The PDK used here is IHP SG13G2 with a modified .lib file: the timing, capacitance and power values were changed, while the .lef, .gds and wire RC files are unchanged. All results below are for the modified .lib, and differ from what the original PDK gives.

`src/rtl/fre_calc.sv`:
```
// Frequency calculator: F = N * F_REF / M via a 64-iteration restoring divider.
// Optional FRE_CALC_ROUND_EN: round-to-nearest (ties up) instead of truncation.
module fre_calc #(
  parameter int unsigned F_REF     = 100_000_000,
  parameter int unsigned FRAC_BITS = 0
) (
  input  logic        clk_100M,
  input  logic        rst_n,
  input  logic [31:0] M_in,
  input  logic [31:0] N_in,
  input  logic        irq,
  output logic [31:0] fre_out,
  output logic        fre_valid,
  output logic        busy,
  output logic        div0,
  output logic        sat,
  output logic        ovr
);

  localparam logic [1:0] IDLE = 2'd0;
  localparam logic [1:0] MUL  = 2'd1;
  localparam logic [1:0] DIV  = 2'd2;
  localparam logic [1:0] DONE = 2'd3;

  localparam int unsigned ProdBits = 32 + $clog2(F_REF) + FRAC_BITS;

  if (ProdBits > 64 || FRAC_BITS > 4) begin : g_param_check
    $error("fre_calc: F_REF/FRAC_BITS overflow the 64-bit numerator");
  end

  logic [1:0]  state_q;
  logic        irq_q;
  logic [31:0] m_q;
  logic [31:0] n_q;
  logic [63:0] num_q;
  logic [32:0] rem_q;
  logic [63:0] quo_q;
  logic [5:0]  cnt_q;

  logic        edge_det;
  logic [63:0] num_init;
  logic [32:0] rem_sh;
  logic [32:0] rem_nx;
  logic [63:0] quo_nx;
  logic        ge;

  assign edge_det = irq & ~irq_q;
  // Dropped events are flagged in the same cycle as the offending edge.
  assign ovr      = edge_det & (state_q != IDLE);

  always_comb begin
    num_init = (64'(n_q) * 64'(F_REF)) << FRAC_BITS;
`ifdef FRE_CALC_ROUND_EN
    num_init = num_init + 64'(m_q >> 1);
`endif
    rem_sh = {rem_q[31:0], num_q[63]};
    ge     = (rem_sh >= {1'b0, m_q});
    rem_nx = ge ? (rem_sh - {1'b0, m_q}) : rem_sh;
    quo_nx = {quo_q[62:0], ge};
  end

  always_ff @(posedge clk_100M or negedge rst_n) begin
    if (!rst_n) begin
      state_q   <= IDLE;
      irq_q     <= 1'b0;
      m_q       <= '0;
      n_q       <= '0;
      num_q     <= '0;
      rem_q     <= '0;
      quo_q     <= '0;
      cnt_q     <= '0;
      fre_out   <= '0;
      fre_valid <= 1'b0;
      busy      <= 1'b0;
      div0      <= 1'b0;
      sat       <= 1'b0;
    end else begin
      irq_q <= irq;
      unique case (state_q)
        IDLE: begin
          if (edge_det) begin
            m_q     <= M_in;
            n_q     <= N_in;
            busy    <= 1'b1;
            state_q <= MUL;
          end
        end
        MUL: begin
          if (m_q == '0) begin
            fre_out   <= 32'hFFFF_FFFF;
            div0      <= 1'b1;
            sat       <= 1'b0;
            fre_valid <= 1'b1;
            state_q   <= DONE;
          end else begin
            num_q   <= num_init;
            rem_q   <= '0;
            quo_q   <= '0;
            cnt_q   <= '0;
            state_q <= DIV;
          end
        end
        DIV: begin
          num_q <= {num_q[62:0], 1'b0};
          rem_q <= rem_nx;
          quo_q <= quo_nx;
          cnt_q <= cnt_q + 6'd1;
          // Result is registered straight from the final iteration's quotient.
          if (cnt_q == 6'd63) begin
            if (quo_nx[63:32] != '0) begin
              fre_out <= 32'hFFFF_FFFF;
              sat     <= 1'b1;
            end else begin
              fre_out <= quo_nx[31:0];
              sat     <= 1'b0;
            end
            div0      <= 1'b0;
            fre_valid <= 1'b1;
            state_q   <= DONE;
          end
        end
        DONE: begin
          fre_valid <= 1'b0;
          busy      <= 1'b0;
          state_q   <= IDLE;
        end
        default: state_q <= IDLE;
      endcase
    end
  end

endmodule

```
`config.mk`:
```
export PLATFORM = ihp-sg13g2
export DESIGN_NAME = fre_calc
export DESIGN_NICKNAME = d
export VERILOG_FILES = /design/src/rtl/fre_calc.sv
export SDC_FILE = /design/constraint.sdc
export NUM_CORES = 1
export LEC_CHECK = 0
export BUFFER_PORTS_ARGS = -buffer_cell sg13g2_buf_4
export CORE_MARGIN = 20
export CORE_UTILIZATION = 59
export DETAILED_ROUTE_END_ITERATION = 8
export GPL_TIMING_DRIVEN = 1
export HOLD_SLACK_MARGIN = 0.12
export LIB_FILES = /design/modified/sg13g2_stdcell_typ_1p20V_25C.lib
export PLACE_DENSITY = 0.8
export SLEW_MARGIN = 20
export SYNTH_ARGS = -nofsm -noshare
export SYNTH_HDL_FRONTEND = slang
export SYNTH_SLANG_ARGS = --single-unit
```
`constraint.sdc`:
```
create_clock -name clk_100M -period 3.9 [get_ports clk_100M]
set_clock_uncertainty 0.1 [all_clocks]
set_input_delay 0.39 -clock clk_100M [delete_from_list [all_inputs] [get_ports clk_100M]]
set_output_delay 0.39 -clock clk_100M [all_outputs]
set_load 0.03 [all_outputs]
```
`ihp-sg13g2_excerpts/config.mk`:
```
# Excerpt of ihp-sg13g2/config.mk
# A value set with ?= is a default, which the design's own settings replace.
export DONT_USE_CELLS += \
sg13g2_lgcp_1 \
sg13g2_sighold \
sg13g2_slgcp_1 \
sg13g2_dfrbp_2
export MIN_ROUTING_LAYER    ?= Metal2
export MAX_ROUTING_LAYER    ?= Metal5
```
`ihp-sg13g2_excerpts/tech.lef`:
```
# Excerpt of ihp-sg13g2/lef/sg13g2_tech.lef
LAYER Metal2
  TYPE ROUTING ;
  DIRECTION VERTICAL ;
  PITCH 0.48 ;
  WIDTH 0.20 ;
END Metal2
LAYER Metal3
  TYPE ROUTING ;
  DIRECTION HORIZONTAL ;
  PITCH 0.42 ;
  WIDTH 0.20 ;
END Metal3
LAYER Metal4
  TYPE ROUTING ;
  DIRECTION VERTICAL ;
  PITCH 0.48 ;
  WIDTH 0.20 ;
END Metal4
LAYER Metal5
  TYPE ROUTING ;
  DIRECTION HORIZONTAL ;
  PITCH 0.42 ;
  WIDTH 0.20 ;
END Metal5
# Excerpt of ihp-sg13g2/lef/sg13g2_stdcell.lef
SITE CoreSite
  CLASS CORE ;
  SIZE 0.48 BY 3.78 ;
END CoreSite
```
`ihp-sg13g2_excerpts/setRC.tcl`:
```
# Excerpt of ihp-sg13g2/setRC.tcl
# kohm/um and pF/um, for estimates until the routed wires are extracted.
set_layer_rc -layer Metal2 -resistance 2.53519E-03 -capacitance 1.69121E-04
set_layer_rc -layer Metal3 -resistance 1.54329E-03 -capacitance 1.82832E-04
set_layer_rc -layer Metal4 -resistance 6.31424E-04 -capacitance 1.66454E-04
set_layer_rc -layer Metal5 -resistance 6.84051E-04 -capacitance 8.57431E-05
set_wire_rc -signal -resistance 2.07259E-03 -capacitance 1.73072E-04
set_wire_rc -clock -resistance 2.48603E-03 -capacitance 1.44812E-04
```
`ihp-sg13g2_excerpts/modified/cells.lib`:
```
/* modified .lib: these are not the original PDK's values */
/* An excerpt, not the whole library; the values are the modified ones that the flow read. Cells:
   for some kinds of gate, the type with the most total area after synthesis of run 1. Some cells of
   the worst setup path after layout of run 1 are included. Delay tables are given for some arcs of
   that path, cut to the rows and columns near its slews and loads. Where several tables fit an
   arc's edges, the slowest sets its delay; tables that set no delay on this path are left out. The
   other tables are samples, cut to their first index points. Everything else is left out. */
/* /design/modified/sg13g2_stdcell_typ_1p20V_25C.lib (modified) */
library (sg13g2_stdcell_typ_1p20V_25C) {
  delay_model : table_lookup;
  capacitive_load_unit (1,pf);
  leakage_power_unit : "1pW";
  time_unit : "1ns";
  voltage_unit : "1V";
  nom_voltage : 1.2;
  power_lut_template (POWER_7x7ds1) {
    variable_1 : input_transition_time;
    variable_2 : total_output_net_capacitance;
  }
  lu_table_template (TIMING_DELAY_7x7ds1) {
    variable_1 : input_net_transition;
    variable_2 : total_output_net_capacitance;
  }
  power_lut_template (passive_POWER_7x1ds1) {
    variable_1 : input_transition_time;
  }
  cell (sg13g2_a21oi_1) {
    area : 9.072;
    cell_leakage_power : 129.359;
    pin (Y) {
      direction : "output";
      function : "!((A1*A2)+B1)";
    }
    pin (A1) {
      direction : "input";
      capacitance : 0.00289336;
    }
    pin (A2) {
      direction : "input";
      capacitance : 0.00292751;
    }
    pin (B1) {
      direction : "input";
      capacitance : 0.00276316;
    }
  }
  cell (sg13g2_a22oi_1) {
    area : 10.8486;
    pin (Y) {
      direction : "output";
      function : "!((A1*A2)+(B1*B2))";
      timing () {
        related_pin : "A2";
        timing_sense : negative_unate;
        timing_type : combinational;
        when : "(A1 * B1)";
        cell_fall (TIMING_DELAY_7x7ds1) {
          index_1 ("0.0186, 0.0966, 0.174");
          index_2 ("0.001, 0.0234");
          values ( \
            "0.0493499, 0.146219", \
            "0.0801425, 0.184298", \
            "0.101091, 0.217611" \
          );
        }
      }
    }
    pin (A1) {
      direction : "input";
      capacitance : 0.00297947;
    }
    pin (A2) {
      direction : "input";
      capacitance : 0.00297186;
    }
    pin (B1) {
      direction : "input";
      capacitance : 0.00291636;
    }
    pin (B2) {
      direction : "input";
      capacitance : 0.00289477;
    }
  }
  cell (sg13g2_and2_1) {
    area : 9.072;
    cell_leakage_power : 96.327;
    pin (X) {
      direction : "output";
      function : "(A*B)";
      timing () {
        related_pin : "A";
        timing_sense : positive_unate;
        timing_type : combinational;
        cell_rise (TIMING_DELAY_7x7ds1) {
          index_1 ("0.0186, 0.0966, 0.174");
          index_2 ("0.001, 0.0234, 0.039");
          values ( \
            "0.0477342, 0.097259, 0.128725", \
            "0.0709108, 0.121136, 0.152548", \
            "0.0861199, 0.13694, 0.168515" \
          );
        }
      }
    }
    pin (A) {
      direction : "input";
      capacitance : 0.00254256;
    }
    pin (B) {
      direction : "input";
      capacitance : 0.00253612;
    }
  }
  cell (sg13g2_buf_1) {
    area : 7.2576;
    cell_leakage_power : 80.5314;
    pin (X) {
      direction : "output";
      function : "A";
    }
    pin (A) {
      direction : "input";
      capacitance : 0.00219549;
    }
  }
  cell (sg13g2_buf_2) {
    area : 9.072;
    pin (X) {
      direction : "output";
      function : "A";
      timing () {
        related_pin : "A";
        timing_sense : positive_unate;
        timing_type : combinational;
        cell_rise (TIMING_DELAY_7x7ds1) {
          index_1 ("0.0186, 0.0966, 0.174");
          index_2 ("0.001, 0.0468, 0.078");
          values ( \
            "0.0465367, 0.104748, 0.141073", \
            "0.077612, 0.13672, 0.173005", \
            "0.0977184, 0.158056, 0.194397" \
          );
        }
      }
    }
    pin (A) {
      direction : "input";
      capacitance : 0.00254068;
    }
  }
  cell (sg13g2_dfrbpq_1) {
    area : 48.9888;
    cell_leakage_power : 633.04;
    pin (Q) {
      direction : "output";
      function : "IQ";
      timing () {
        related_pin : "CLK";
        timing_sense : non_unate;
        timing_type : rising_edge;
        cell_rise (TIMING_DELAY_7x7ds1) {
          index_1 ("0.0186, 0.0966");
          index_2 ("0.039, 0.0648, 0.108");
          values ( \
            "0.264872, 0.336742, 0.456284", \
            "0.303134, 0.374646, 0.494267" \
          );
        }
      }
    }
    pin (CLK) {
      direction : "input";
      capacitance : 0.00326822;
      internal_power () {
        rise_power (passive_POWER_7x1ds1) {
          index_1 ("0.0186, 0.0966, 0.174");
          values ( \
            "0.0107154, 0.0103407, 0.0103663" \
          );
        }
      }
    }
    pin (D) {
      direction : "input";
      capacitance : 0.00167515;
    }
    pin (RESET_B) {
      direction : "input";
      capacitance : 0.00600226;
    }
    ff (IQ,IQN) {
      clear : "RESET_B'";
      clocked_on : "CLK";
      next_state : "D";
    }
  }
  cell (sg13g2_inv_1) {
    area : 5.4432;
    cell_leakage_power : 42.8422;
    pin (Y) {
      direction : "output";
      function : "!(A)";
      timing () {
        related_pin : "A";
        timing_sense : negative_unate;
        timing_type : combinational;
        cell_rise (TIMING_DELAY_7x7ds1) {
          index_1 ("0.0186, 0.0966");
          index_2 ("0.001, 0.0234, 0.039");
          values ( \
            "0.0158348, 0.0653706, 0.0986655", \
            "0.0306717, 0.0980818, 0.132703" \
          );
        }
      }
    }
    pin (A) {
      direction : "input";
      capacitance : 0.00321154;
    }
  }
  cell (sg13g2_mux2_1) {
    area : 18.144;
    cell_leakage_power : 278.363;
    pin (X) {
      direction : "output";
      function : "(!S*A0)+(S*A1)";
      timing () {
        related_pin : "A0";
        timing_sense : positive_unate;
        timing_type : combinational;
        cell_rise (TIMING_DELAY_7x7ds1) {
          index_1 ("0.0186, 0.0966");
          index_2 ("0.001, 0.0234, 0.039");
          values ( \
            "0.0521009, 0.0986729, 0.127947", \
            "0.0755211, 0.122313, 0.15165" \
          );
        }
      }
    }
    pin (A0) {
      direction : "input";
      capacitance : 0.00347569;
    }
    pin (A1) {
      direction : "input";
      capacitance : 0.00360576;
    }
    pin (S) {
      direction : "input";
      capacitance : 0.00631289;
    }
  }
  cell (sg13g2_nand2_1) {
    area : 7.2576;
    cell_leakage_power : 61.7467;
    pin (Y) {
      direction : "output";
      function : "!(A*B)";
    }
    pin (A) {
      direction : "input";
      capacitance : 0.00328996;
    }
    pin (B) {
      direction : "input";
      capacitance : 0.00339506;
    }
  }
  cell (sg13g2_nand3_1) {
    area : 9.072;
    pin (Y) {
      direction : "output";
      function : "!(A*B*C)";
      timing () {
        related_pin : "B";
        timing_sense : negative_unate;
        timing_type : combinational;
        cell_rise (TIMING_DELAY_7x7ds1) {
          index_1 ("0.0186, 0.0966");
          index_2 ("0.001, 0.0234");
          values ( \
            "0.0316048, 0.099612", \
            "0.0610403, 0.145973" \
          );
        }
      }
    }
    pin (A) {
      direction : "input";
      capacitance : 0.00328294;
    }
    pin (B) {
      direction : "input";
      capacitance : 0.00343082;
    }
    pin (C) {
      direction : "input";
      capacitance : 0.00339625;
    }
  }
  cell (sg13g2_nor2_1) {
    area : 7.2576;
    cell_leakage_power : 67.9973;
    pin (Y) {
      direction : "output";
      function : "!(A+B)";
      timing () {
        related_pin : "A";
        timing_sense : negative_unate;
        timing_type : combinational;
        cell_rise (TIMING_DELAY_7x7ds1) {
          index_1 ("0.0186, 0.0966, 0.174");
          index_2 ("0.001, 0.0234");
          values ( \
            "0.0390115, 0.160813", \
            "0.0610179, 0.189757", \
            "0.0729752, 0.215012" \
          );
        }
      }
    }
    pin (A) {
      direction : "input";
      capacitance : 0.0035576;
    }
    pin (B) {
      direction : "input";
      capacitance : 0.0034153;
    }
  }
  cell (sg13g2_o21ai_1) {
    area : 9.072;
    cell_leakage_power : 115.242;
    pin (Y) {
      direction : "output";
      function : "!((A1+A2)*B1)";
      timing () {
        related_pin : "A2";
        timing_sense : negative_unate;
        timing_type : combinational;
        cell_rise (TIMING_DELAY_7x7ds1) {
          index_1 ("0.0186, 0.0966");
          index_2 ("0.001, 0.0234");
          values ( \
            "0.061408, 0.227182", \
            "0.0922923, 0.264592" \
          );
        }
      }
      internal_power () {
        related_pin : "B1";
        rise_power (POWER_7x7ds1) {
          index_1 ("0.0186, 0.0966");
          index_2 ("0.001, 0.0234, 0.039");
          values ( \
            "0.00283087, 0.00368933, 0.00367658", \
            "0.0025745, 0.00329479, 0.00335993" \
          );
        }
      }
    }
    pin (A1) {
      direction : "input";
      capacitance : 0.00424815;
    }
    pin (A2) {
      direction : "input";
      capacitance : 0.00420916;
    }
    pin (B1) {
      direction : "input";
      capacitance : 0.00404413;
    }
  }
  cell (sg13g2_or2_1) {
    area : 9.072;
    cell_leakage_power : 106.852;
    pin (X) {
      direction : "output";
      function : "(A+B)";
    }
    pin (A) {
      direction : "input";
      capacitance : 0.00311063;
    }
    pin (B) {
      direction : "input";
      capacitance : 0.00289437;
    }
  }
  cell (sg13g2_or3_1) {
    area : 12.7008;
    pin (X) {
      direction : "output";
      function : "(A+B+C)";
      timing () {
        related_pin : "C";
        timing_sense : positive_unate;
        timing_type : combinational;
        cell_fall (TIMING_DELAY_7x7ds1) {
          index_1 ("0.0966, 0.174");
          index_2 ("0.001, 0.0234");
          values ( \
            "0.149783, 0.229677", \
            "0.174227, 0.255506" \
          );
        }
      }
    }
    pin (A) {
      direction : "input";
      capacitance : 0.00326873;
    }
    pin (B) {
      direction : "input";
      capacitance : 0.00318481;
    }
    pin (C) {
      direction : "input";
      capacitance : 0.00302788;
    }
  }
  cell (sg13g2_xnor2_1) {
    area : 14.5152;
    cell_leakage_power : 138.285;
    pin (Y) {
      direction : "output";
      function : "!(A^B)";
      timing () {
        related_pin : "B";
        timing_sense : non_unate;
        timing_type : combinational;
        cell_fall (TIMING_DELAY_7x7ds1) {
          index_1 ("0.0966, 0.174, 0.3294");
          index_2 ("0.001, 0.0234, 0.039");
          values ( \
            "0.0628035, 0.161417, 0.22176", \
            "0.0774903, 0.190354, 0.253498", \
            "0.0964429, 0.238107, 0.308967" \
          );
        }
      }
      internal_power () {
        related_pin : "B";
        rise_power (POWER_7x7ds1) {
          index_1 ("0.0186, 0.0966");
          index_2 ("0.001, 0.0234, 0.039");
          values ( \
            "0.00835239, 0.00831768, 0.00812819", \
            "0.00799834, 0.00816388, 0.00812365" \
          );
        }
      }
    }
    pin (A) {
      direction : "input";
      capacitance : 0.00556557;
    }
    pin (B) {
      direction : "input";
      capacitance : 0.00503743;
    }
  }
}
```
(results with the modified .lib)
Cells and area after synthesis of run 1, for the excerpt's cell types
cells by type
  cell                           count  area of all instances (um^2)
  dfrbpq_1                       260    12737.1
  xnor2_1                        515    7475.3
  o21ai_1                        510    4626.7
  nand2_1                        433    3142.5
  a21oi_1                        318    2884.9
  buf_1                          396    2874.0
  nor2_1                         367    2663.5
  mux2_1                         115    2086.6
  nand3_1                        206    1868.8
  a22oi_1                        157    1703.2
  inv_1                          223    1213.8
  and2_1                         98     889.1
  or2_1                          85     771.1
  buf_2                          62     562.5
  or3_1                          20     254.0
  types not in the excerpt (23)  944    11448.9
  all cells                      4709   57202.1

Slew, load and delay along the final worst setup path of run 1
Loads are pin plus wire capacitance. Wire resistance can move a delay away from a plain table lookup.

start of the path
  kind = flip-flop to flip-flop
  launch clock arrival = 0.2365 ns

arc by arc
  cell      pins      transitions   input wire delay (ns)  input slew (ns)  load capacitance (pF)  arc delay (ns)  output arrival (ns)
  dfrbpq_1  CLK -> Q  rise -> rise  0.0000                 0.0215           0.0393                 0.2667          0.5032
  buf_2     A -> X    rise -> rise  0.0004                 0.1642           0.0420                 0.1486          0.6522
  buf_2     A -> X    rise -> rise  0.0008                 0.0800           0.0317                 0.1103          0.7633
  buf_1     A -> X    rise -> rise  0.0003                 0.0619           0.0269                 0.1190          0.8826
  o21ai_1   A2 -> Y   rise -> fall  0.0007                 0.0961           0.0125                 0.1228          1.0062
  a22oi_1   B2 -> Y   fall -> rise  0.0001                 0.1055           0.0156                 0.1745          1.1808
  a22oi_1   A2 -> Y   rise -> fall  0.0002                 0.1691           0.0094                 0.1434          1.3244
  o21ai_1   A1 -> Y   fall -> rise  0.0001                 0.1110           0.0104                 0.1752          1.4997
  a22oi_1   A2 -> Y   rise -> fall  0.0001                 0.1445           0.0105                 0.1406          1.6404
  or3_1     C -> X    fall -> fall  0.0001                 0.0968           0.0169                 0.2064          1.8470
  nand3_1   B -> Y    fall -> rise  0.0003                 0.0821           0.0083                 0.0824          1.9296
  nand2_1   B -> Y    rise -> fall  0.0000                 0.0741           0.0044                 0.0729          2.0026
  a221oi_1  B2 -> Y   fall -> rise  0.0000                 0.0522           0.0036                 0.1460          2.1486
  a21o_1    B1 -> X   rise -> rise  0.0000                 0.1170           0.0273                 0.1750          2.3237
  xnor2_1   B -> Y    rise -> rise  0.0004                 0.1236           0.0156                 0.1644          2.4885
  xnor2_1   B -> Y    rise -> fall  0.0002                 0.1509           0.0197                 0.1636          2.6523
  nand2_2   A -> Y    fall -> rise  0.0003                 0.1272           0.0159                 0.0803          2.7328
  o21ai_1   A1 -> Y   rise -> fall  0.0001                 0.0686           0.0131                 0.1236          2.8566
  a221oi_1  B2 -> Y   fall -> rise  0.0002                 0.1001           0.0155                 0.2727          3.1294
  o21ai_1   B1 -> Y   rise -> fall  0.0003                 0.2569           0.0144                 0.1714          3.3012
  a221oi_1  B2 -> Y   fall -> rise  0.0004                 0.1420           0.0080                 0.2171          3.5187
  xnor2_1   A -> Y    rise -> fall  0.0001                 0.1733           0.0050                 0.1083          3.6271
  o21ai_1   A2 -> Y   fall -> rise  0.0000                 0.0581           0.0020                 0.0844          3.7115

end of the path
  data arrival time = 3.7115 ns
  required time = 3.8986 ns
  setup slack = 0.1871 ns

(results with the modified .lib)
==> metrics.md, run 1 <==
| Metric | Value |
|---|---|
| Most frequent cells in the layout | `buf_1 (574), xnor2_1 (515), o21ai_1 (510)` |
| Total I/O pin count | `about 100` |
| Mapped Cells | `approximately 4,700` |
| Pre-CTS setup slack | `roughly 11 ps` |
| Reg-to-reg slack, setup | `190 ps` |
| Pins over their fanout limit | `0` |
| Crit path time final | `3713 ps` |
| Slew @ Worst Pin | `roughly 900 ps` |
| H-tree depth | `3` |
| Row count | `81` |
| CTS tree | `done` |
| Layout Cells excl Fill | `roughly 5,100` |
| Final core occ | `0.6600` |
| Layout Nets | `5,154` |
| # fillers | `around 5,000` |
| Clock sinks | `260` |
| Wire length per cell | `~25 microns` |
| Critical-path top delay cell | `dfrbpq_1` |
| Tcrit/Tclk final | `0.9520` |
| Setup TNS Final | `0 ps` |
| Final hold vios | `0` |
| CP Data Required Time | `~3900 ps` |
| CORE AREA | `95,230 sq um` |
| Largest net degree at the start of global routing | `9` |
| Syn_nets | `~4,800` |
| Critical path buffers and inverters | `3` |
| Worst EP arrival | `~3700 ps` |
| Maximum root-to-sink buffer count | `3` |
| Max stage delay on crit path | `approximately 270 ps` |
| Die ar. | `123,500 sq um` |
| Hold/Removal Path Class | `flip-flop to flip-flop` |
| Die span in y | `roughly 350 microns` |
| Clock latency on the worst-skew pair | `240 ps` |
| Max-slew headroom | `0.6365` |
| Top FF cell, synth | `dfrbpq_1` |
| Post-route ant nets | `0` |
| Sequential area share after synthesis | `0.2227` |
| DRT Wirelength | `~130 mm` |
| Vias/cell | `around 6.6` |
| Num CTS Buffers | `42` |
| Max_cap viols | `0` |
| Multi-input combinational cell area | `~40,000 sq um` |
| GRT Overall Usage | `0.1276` |
| Initial core utilization | `0.6007` |
| Share of layout cells above drive strength 1 | `0.07439` |
| First-pass GRT wire length | `between 150 and 200 mm` |
| Initial antenna violation count | `0` |
| Kind of critical path | `flip-flop to flip-flop` |
| Worst path cell trace | `buf_2 > buf_2 > buf_1 > o21ai_1 > a22oi_1 > a22oi_1 > o21ai_1 > a22oi_1 > or3_1 > nand3_1 > nand2_1 > a221oi_1 > a21o_1 > xnor2_1 > xnor2_1 > nand2_2 > o21ai_1 > a221oi_1 > o21ai_1 > a221oi_1 > xnor2_1 > o21ai_1` |
| Outcome | `completed` |
| Number of port buffers | `103` |
| Fmax | `around 270 MHz` |
| CP dominant cell by count | `o21ai_1` |
| Flip-flop and latch area | `between 10,000 and 15,000 sq um` |
| Synth cell types | `38` |
| Endpoints failing setup | `0` |
| Die Wd | `351.4 microns` |
| CP max FO | `8` |
| Vias | `about 34,000` |
| Seq cells post-synth | `260` |
| CTS root buf | `buf_16` |
| TritonRoute pass-1 iters | `5` |
| Final Max Tran Viols | `0` |
| Initial drt markers | `2,503` |
| Placed insts | `around 4,800` |
| Final worst slack | `187.1 ps` |
| Commonest non-fill, non-tap cell in the layout | `buf_1` |
| Reg clk slew, reported paths | `20 ps` |
| Synth-to-Final Area Change | `9.870%` |
| RePlAce Congestion | `approximately 0.55` |
| CP Capture Type | `flip-flop` |
| Post-Synthesis Cell Area | `57,210 sq um` |
| Hpwl dp | `about 100 mm` |
| Crit-path leading delay family | `compound AO/OA/AOI/OAI gates` |
| N_taps | `0` |
| Worst Setup Start Kind | `flip-flop` |
| Synthesis warning total | `1` |
| Average size of a mapped cell | `between 10 and 15 sq um` |
| GRT Residual Overflow | `0` |
| DRC viols | `0` |
| Vias in the first global route | `approximately 31,000` |
## timing repair
action / 4_1_cts / 5_1_grt
pin swaps: 2 / 149
setup buffers: 2 / 222
gates resized for setup: 1 / 81
hold buffers: 1 / 6
setup endpoints to repair: 3 / 32
hold endpoints to repair: 1 / 6
## cells by family (layout without fill, tap and decap cells)
group,count (synthesis),count (layout),share of synthesized area
flip-flops,260,260,0.2227
XOR/XNOR,727,727,0.1845
AND/OR/NAND/NOR,1691,1691,0.2521
buffers and inverters,722,1108,0.09383
other,0,4,0
AO/OA/AOI/OAI,1194,1194,0.2104
multiplexers,115,115,0.03648
## area by class of cell
| class | count | share of cell area |
|---|---|---|
| antenna | 4 | 0.0003464 |
| clock buffer | 49 | 0.03536 |
| clock inverter | 3 | 0.0002887 |
| inverter | 223 | 0.01934 |
| multi-input combinational | 3727 | 0.6266 |
| sequential | 260 | 0.2029 |
| timing repair buffer | 833 | 0.1152 |
## tightest hold or removal path, cell delays in order (launching register included)
cell and delay [ps]:
dfrbpq_1 170, inv_1 30, a22oi_1 50
## cells in the mapped netlist (32+ instances only)
cell type | instances | area [sq um]
a21o_1 | 116 | 1473
a21oi_1 | 318 | 2885
a221oi_1 | 91 | 1321
a22oi_1 | 157 | 1703
and2_1 | 98 | 889.1
buf_1 | 396 | 2874
buf_2 | 62 | 562.5
dfrbpq_1 | 260 | 12740
inv_1 | 223 | 1214
mux2_1 | 115 | 2087
nand2_1 | 433 | 3143
nand2b_1 | 124 | 1125
nand3_1 | 206 | 1869
nand4_1 | 32 | 348.4
nor2_1 | 367 | 2664
nor2b_1 | 99 | 898.1
nor3_1 | 102 | 925.3
nor4_1 | 51 | 555.2
o21ai_1 | 510 | 4627
or2_1 | 85 | 771.1
xnor2_1 | 515 | 7475
xor2_1 | 212 | 3077
## worst paths after layout
path / end / depth (start not counted) / from
max reg2reg: num_q[56]$_DFFE_PN0P_ / 22 / n_q[14]$_DFFE_PN0P_
min in group asynchronous: num_q[57]$_DFFE_PN0P_ / 1 / rst_n
min reg2reg: fre_out[25]$_DFFE_PN0P_ / 2 / fre_out[25]$_DFFE_PN0P_
min: fre_out[25]$_DFFE_PN0P_ / 2 / fre_out[25]$_DFFE_PN0P_
max: num_q[56]$_DFFE_PN0P_ / 22 / n_q[14]$_DFFE_PN0P_
max in group asynchronous: m_q[8]$_DFFE_PN0P_ / 6 / rst_n
## metrics by stage
| step | area, sq um | hold slack (ps) |
|---|---|---|
| floorplan | 57210 | 174.4 |
| global placement | 58340 | 182.3 |
| detailed placement | 58340 | 185.2 |
| CTS | 60620 | 138.4 |
| global route | 62830 | 120.6 |
| finish | 62850 | 190.7 |
## routing by layer
| metal | wire (microns) | global-route usage |
|---|---|---|
| Metal2 | 61280 | 0.3045 |
| Metal3 | 56880 | 0.2083 |
| Metal4 | 9949 | 0.007196 |
| Metal5 | 285 | 0 |
## flip-flops by register name, indices dropped and copies added (netlist names)
register,count
quo_q,63
num_q,56
fre_out,32
m_q,32
n_q,32
rem_q,32
cnt_q,6
state_q,2
busy,1
div0,1
fre_valid,1
irq_q,1
sat,1
Power of run 1 is not shown: default switching activity piles up to over one toggle a cycle in this logic, so the estimate is an artifact.
==> inputs of run 2 (changes only) <==
- REMOVE_ABC_BUFFERS: unset -> 1
(results with the modified .lib)
==> run 2 against run 1 <==
Compared with the run above:
- die area unchanged
- via count increased by 1.0%
- clock-buffer cell count increased by 1
- critical endpoint unchanged
==> metrics.md, run 2 (synthesis results as in run 1) <==
| Metric | Value |
|---|---|
| Slew @ Worst Pin | `874.5 ps (-37.04 ps)` |
| Final hold vios | `0 (unchanged)` |
| Total I/O pin count | `104 (unchanged)` |
| Max-slew headroom | `0.6512 (+0.01477)` |
| Clock latency on the worst-skew pair | `230 ps (about the same)` |
| Share of layout cells above drive strength 1 | `0.06591 (-0.008478)` |
| Tcrit/Tclk final | `0.9595 (+0.007513)` |
| Pins over their fanout limit | `0 (unchanged)` |
| N_taps | `0 (unchanged)` |
| # diodes | `0 (-4)` |
| Initial drt markers | `2,522 (+0.76%)` |
| Largest Register | `quo_q` |
| Hpwl dp | `103.2 mm (+2.0%)` |
| CTS root buf | `buf_16` |
| Maximum root-to-sink buffer count | `3 (unchanged)` |
| Wire length per cell | `25.93 microns (+3.0%)` |
| Commonest non-fill, non-tap cell in the layout | `buf_1` |
| Vias in the first global route | `30,890 (+0.26%)` |
| CP max FO | `7 (-1)` |
| Placed inst area | `58,310 sq um (about the same)` |
| Largest regs | `quo_q: 63 flops, num_q: 56 flops` |
| Flip-flop and latch area | `12,750 sq um (about the same)` |
| Final Max Tran Viols | `0 (unchanged)` |
| Placed insts | `4,815 (+0.062%)` |
| H-tree depth | `3 (unchanged)` |
| Vias/cell | `6.648 (+1.0%)` |
| Initial antenna violation count | `0 (unchanged)` |
| CP Data Required Time | `3890 ps (about the same)` |
| Largest register FFs | `63 (unchanged)` |
| Layout Cells excl Fill | `5,098 (-0.020%)` |
| Multi-input combinational cell area | `39,290 sq um (-0.24%)` |
| DRT Wirelength | `132.2 mm (+3.0%)` |
| CORE AREA | `95,230 sq um (unchanged)` |
| Worst R2R End | `num_q[56]$_DFFE_PN0P_` |
| Synth-to-Final Area Change | `9.727%` |
| CTS tree | `done` |
| GRT Residual Overflow | `0 (unchanged)` |
| Clock sinks | `260 (unchanged)` |
| TritonRoute pass-1 iters | `5 (unchanged)` |
| Endpoints failing setup | `0 (unchanged)` |
| Hold/Removal Path Class | `flip-flop to flip-flop` |
| Setup TNS Final | `0 ps (unchanged)` |
| Die ar. | `123,500 sq um (unchanged)` |
| RePlAce Congestion | `0.5354 (-3.5%)` |
| Die span in y | `351.4 microns (unchanged)` |
| GRT Overall Usage | `0.1305 (+0.002993)` |
| Crit path launch | `n_q[14]$_DFFE_PN0P_` |
| Worst EP arrival | `3740 ps (+30 ps)` |
| Worst r2r path cells | `23 (+4.5%)` |
| Reg-to-reg slack, setup | `160 ps (-30 ps)` |
| Layout Nets | `5,158 (+0.078%)` |
| Max_cap viols | `0 (unchanged)` |
| DRC viols | `0 (unchanged)` |
| CP Capture Type | `flip-flop` |
| Reg clk slew, reported paths | `20 ps (about the same)` |
| Number of port buffers | `103 (unchanged)` |
| RR Startpoint | `n_q[14]$_DFFE_PN0P_` |
| Most frequent cells in the layout | `buf_1 (593), xnor2_1 (515), o21ai_1 (510)` |
| Die Wd | `351.4 microns (unchanged)` |
| Worst Setup Start Kind | `flip-flop` |
| Initial core utilization | `0.6007 (unchanged)` |
| Crit path time final | `3742 ps (+29.30 ps)` |
| Kind of critical path | `flip-flop to flip-flop` |
| Post-route ant nets | `0 (unchanged)` |
| First-pass GRT wire length | `198.3 mm (+2.2%)` |
| Largest net degree at the start of global routing | `9 (unchanged)` |
| Design Area, Final | `62,770 sq um (-0.13%)` |
| Vias | `33,890 (+1.0%)` |
| # fillers | `4,989 (-0.99%)` |
| Fmax | `267.2 MHz (-0.78%)` |
| Num CTS Buffers | `42 (unchanged)` |
| Final hold slack | `181.4 ps (-9.269 ps)` |
| Critical path destination | `num_q[56]$_DFFE_PN0P_` |
| Outcome | `completed` |
| Row count | `81 (unchanged)` |
[run 2: cell count changes in the layout (fill, tap and decap cells not counted), moves of 4 or more]
cell / change
buf_2: -23
nand2_1: +5
nand2_2: -5
antennanp: -4
buf_1: +19
buf_4: +4
a21oi_1: +10
a21oi_2: -10
dlygate4sd3_1: +7
[run 2: final cells by class]
cell class                      count  area share
Multi-Input combinational cell   3727      0.6259
Clock inverter                      1  0.00008671
Sequential cell                   260      0.2031
Inverter                          223     0.01934
Timing Repair Buffer              837      0.1158
Clock buffer                       50     0.03578
[run 2: how the worst min path moves through the flow]
| stage | slack (ps) | to | depth (start not counted) | startpoint |
|---|---|---|---|---|
| floorplan | 170 | fre_out[10]$_DFFE_PN0P_ | 2 | quo_q[9]$_DFFE_PN0P_ |
| global placement | 180 | fre_out[12]$_DFFE_PN0P_ | 2 | fre_out[12]$_DFFE_PN0P_ |
| detailed placement | 180 | fre_out[10]$_DFFE_PN0P_ | 2 | fre_out[10]$_DFFE_PN0P_ |
| CTS | 160 | m_q[19]$_DFFE_PN0P_ | 2 | M_in[19] |
| global route | 120 | m_q[31]$_DFFE_PN0P_ | 2 | M_in[31] |
| finish | 180 | num_q[63]$_DFFE_PN0P_ | 2 | num_q[62]$_DFFE_PN0P_ |
[run 2: metrics by stage]
step	setup slack, ps	utilization
6_report	157.8	0.6591
5_1_grt	-92.98	0.6591
4_1_cts	12.75	0.6365
3_5_place_dp	2.368	0.6123
3_3_place_gp	132.0	0.6123
2_1_floorplan	-386.5	-
[run 2: per-layer routing]
| metal | share of wire | routed length, microns | track usage | vias up |
|---|---|---|---|---|
| Metal1 | - | - | - | 16790 |
| Metal5 | 0.0024 | 320 | 0.0003049 | - |
| Metal2 | 0.47 | 62470 | 0.3141 | 15430 |
| Metal4 | 0.083 | 11020 | 0.004660 | 46 |
| Metal3 | 0.44 | 58400 | 0.2131 | 1630 |
[run 2: worst max-delay path, stage by stage (launching register included)]
cell	delay (ps)
dfrbpq_1	260
buf_2	160
buf_1	130
xnor2_1	130
xnor2_1	210
buf_1	100
a221oi_1	40
nor3_1	130
xnor2_1	210
xnor2_1	180
xnor2_1	120
xnor2_1	160
xnor2_1	180
xor2_1	130
buf_1	110
a22oi_1	100
nand3b_1	140
nand3_1	90
o21ai_1	110
a221oi_1	290
o21ai_1	160
a221oi_1	190
xnor2_1	100
o21ai_1	80
[run 2: what timing repair did]
action / CTS / global route
setup buffers: 4 / 214
hold buffers: 1 / 13
hold endpoints to repair: 1 / 13
resized for setup: 0 / 57
endpoints found under the setup margin: 1 / 23
pin swaps: 1 / 117
Power of run 2 is left out for the same reason.
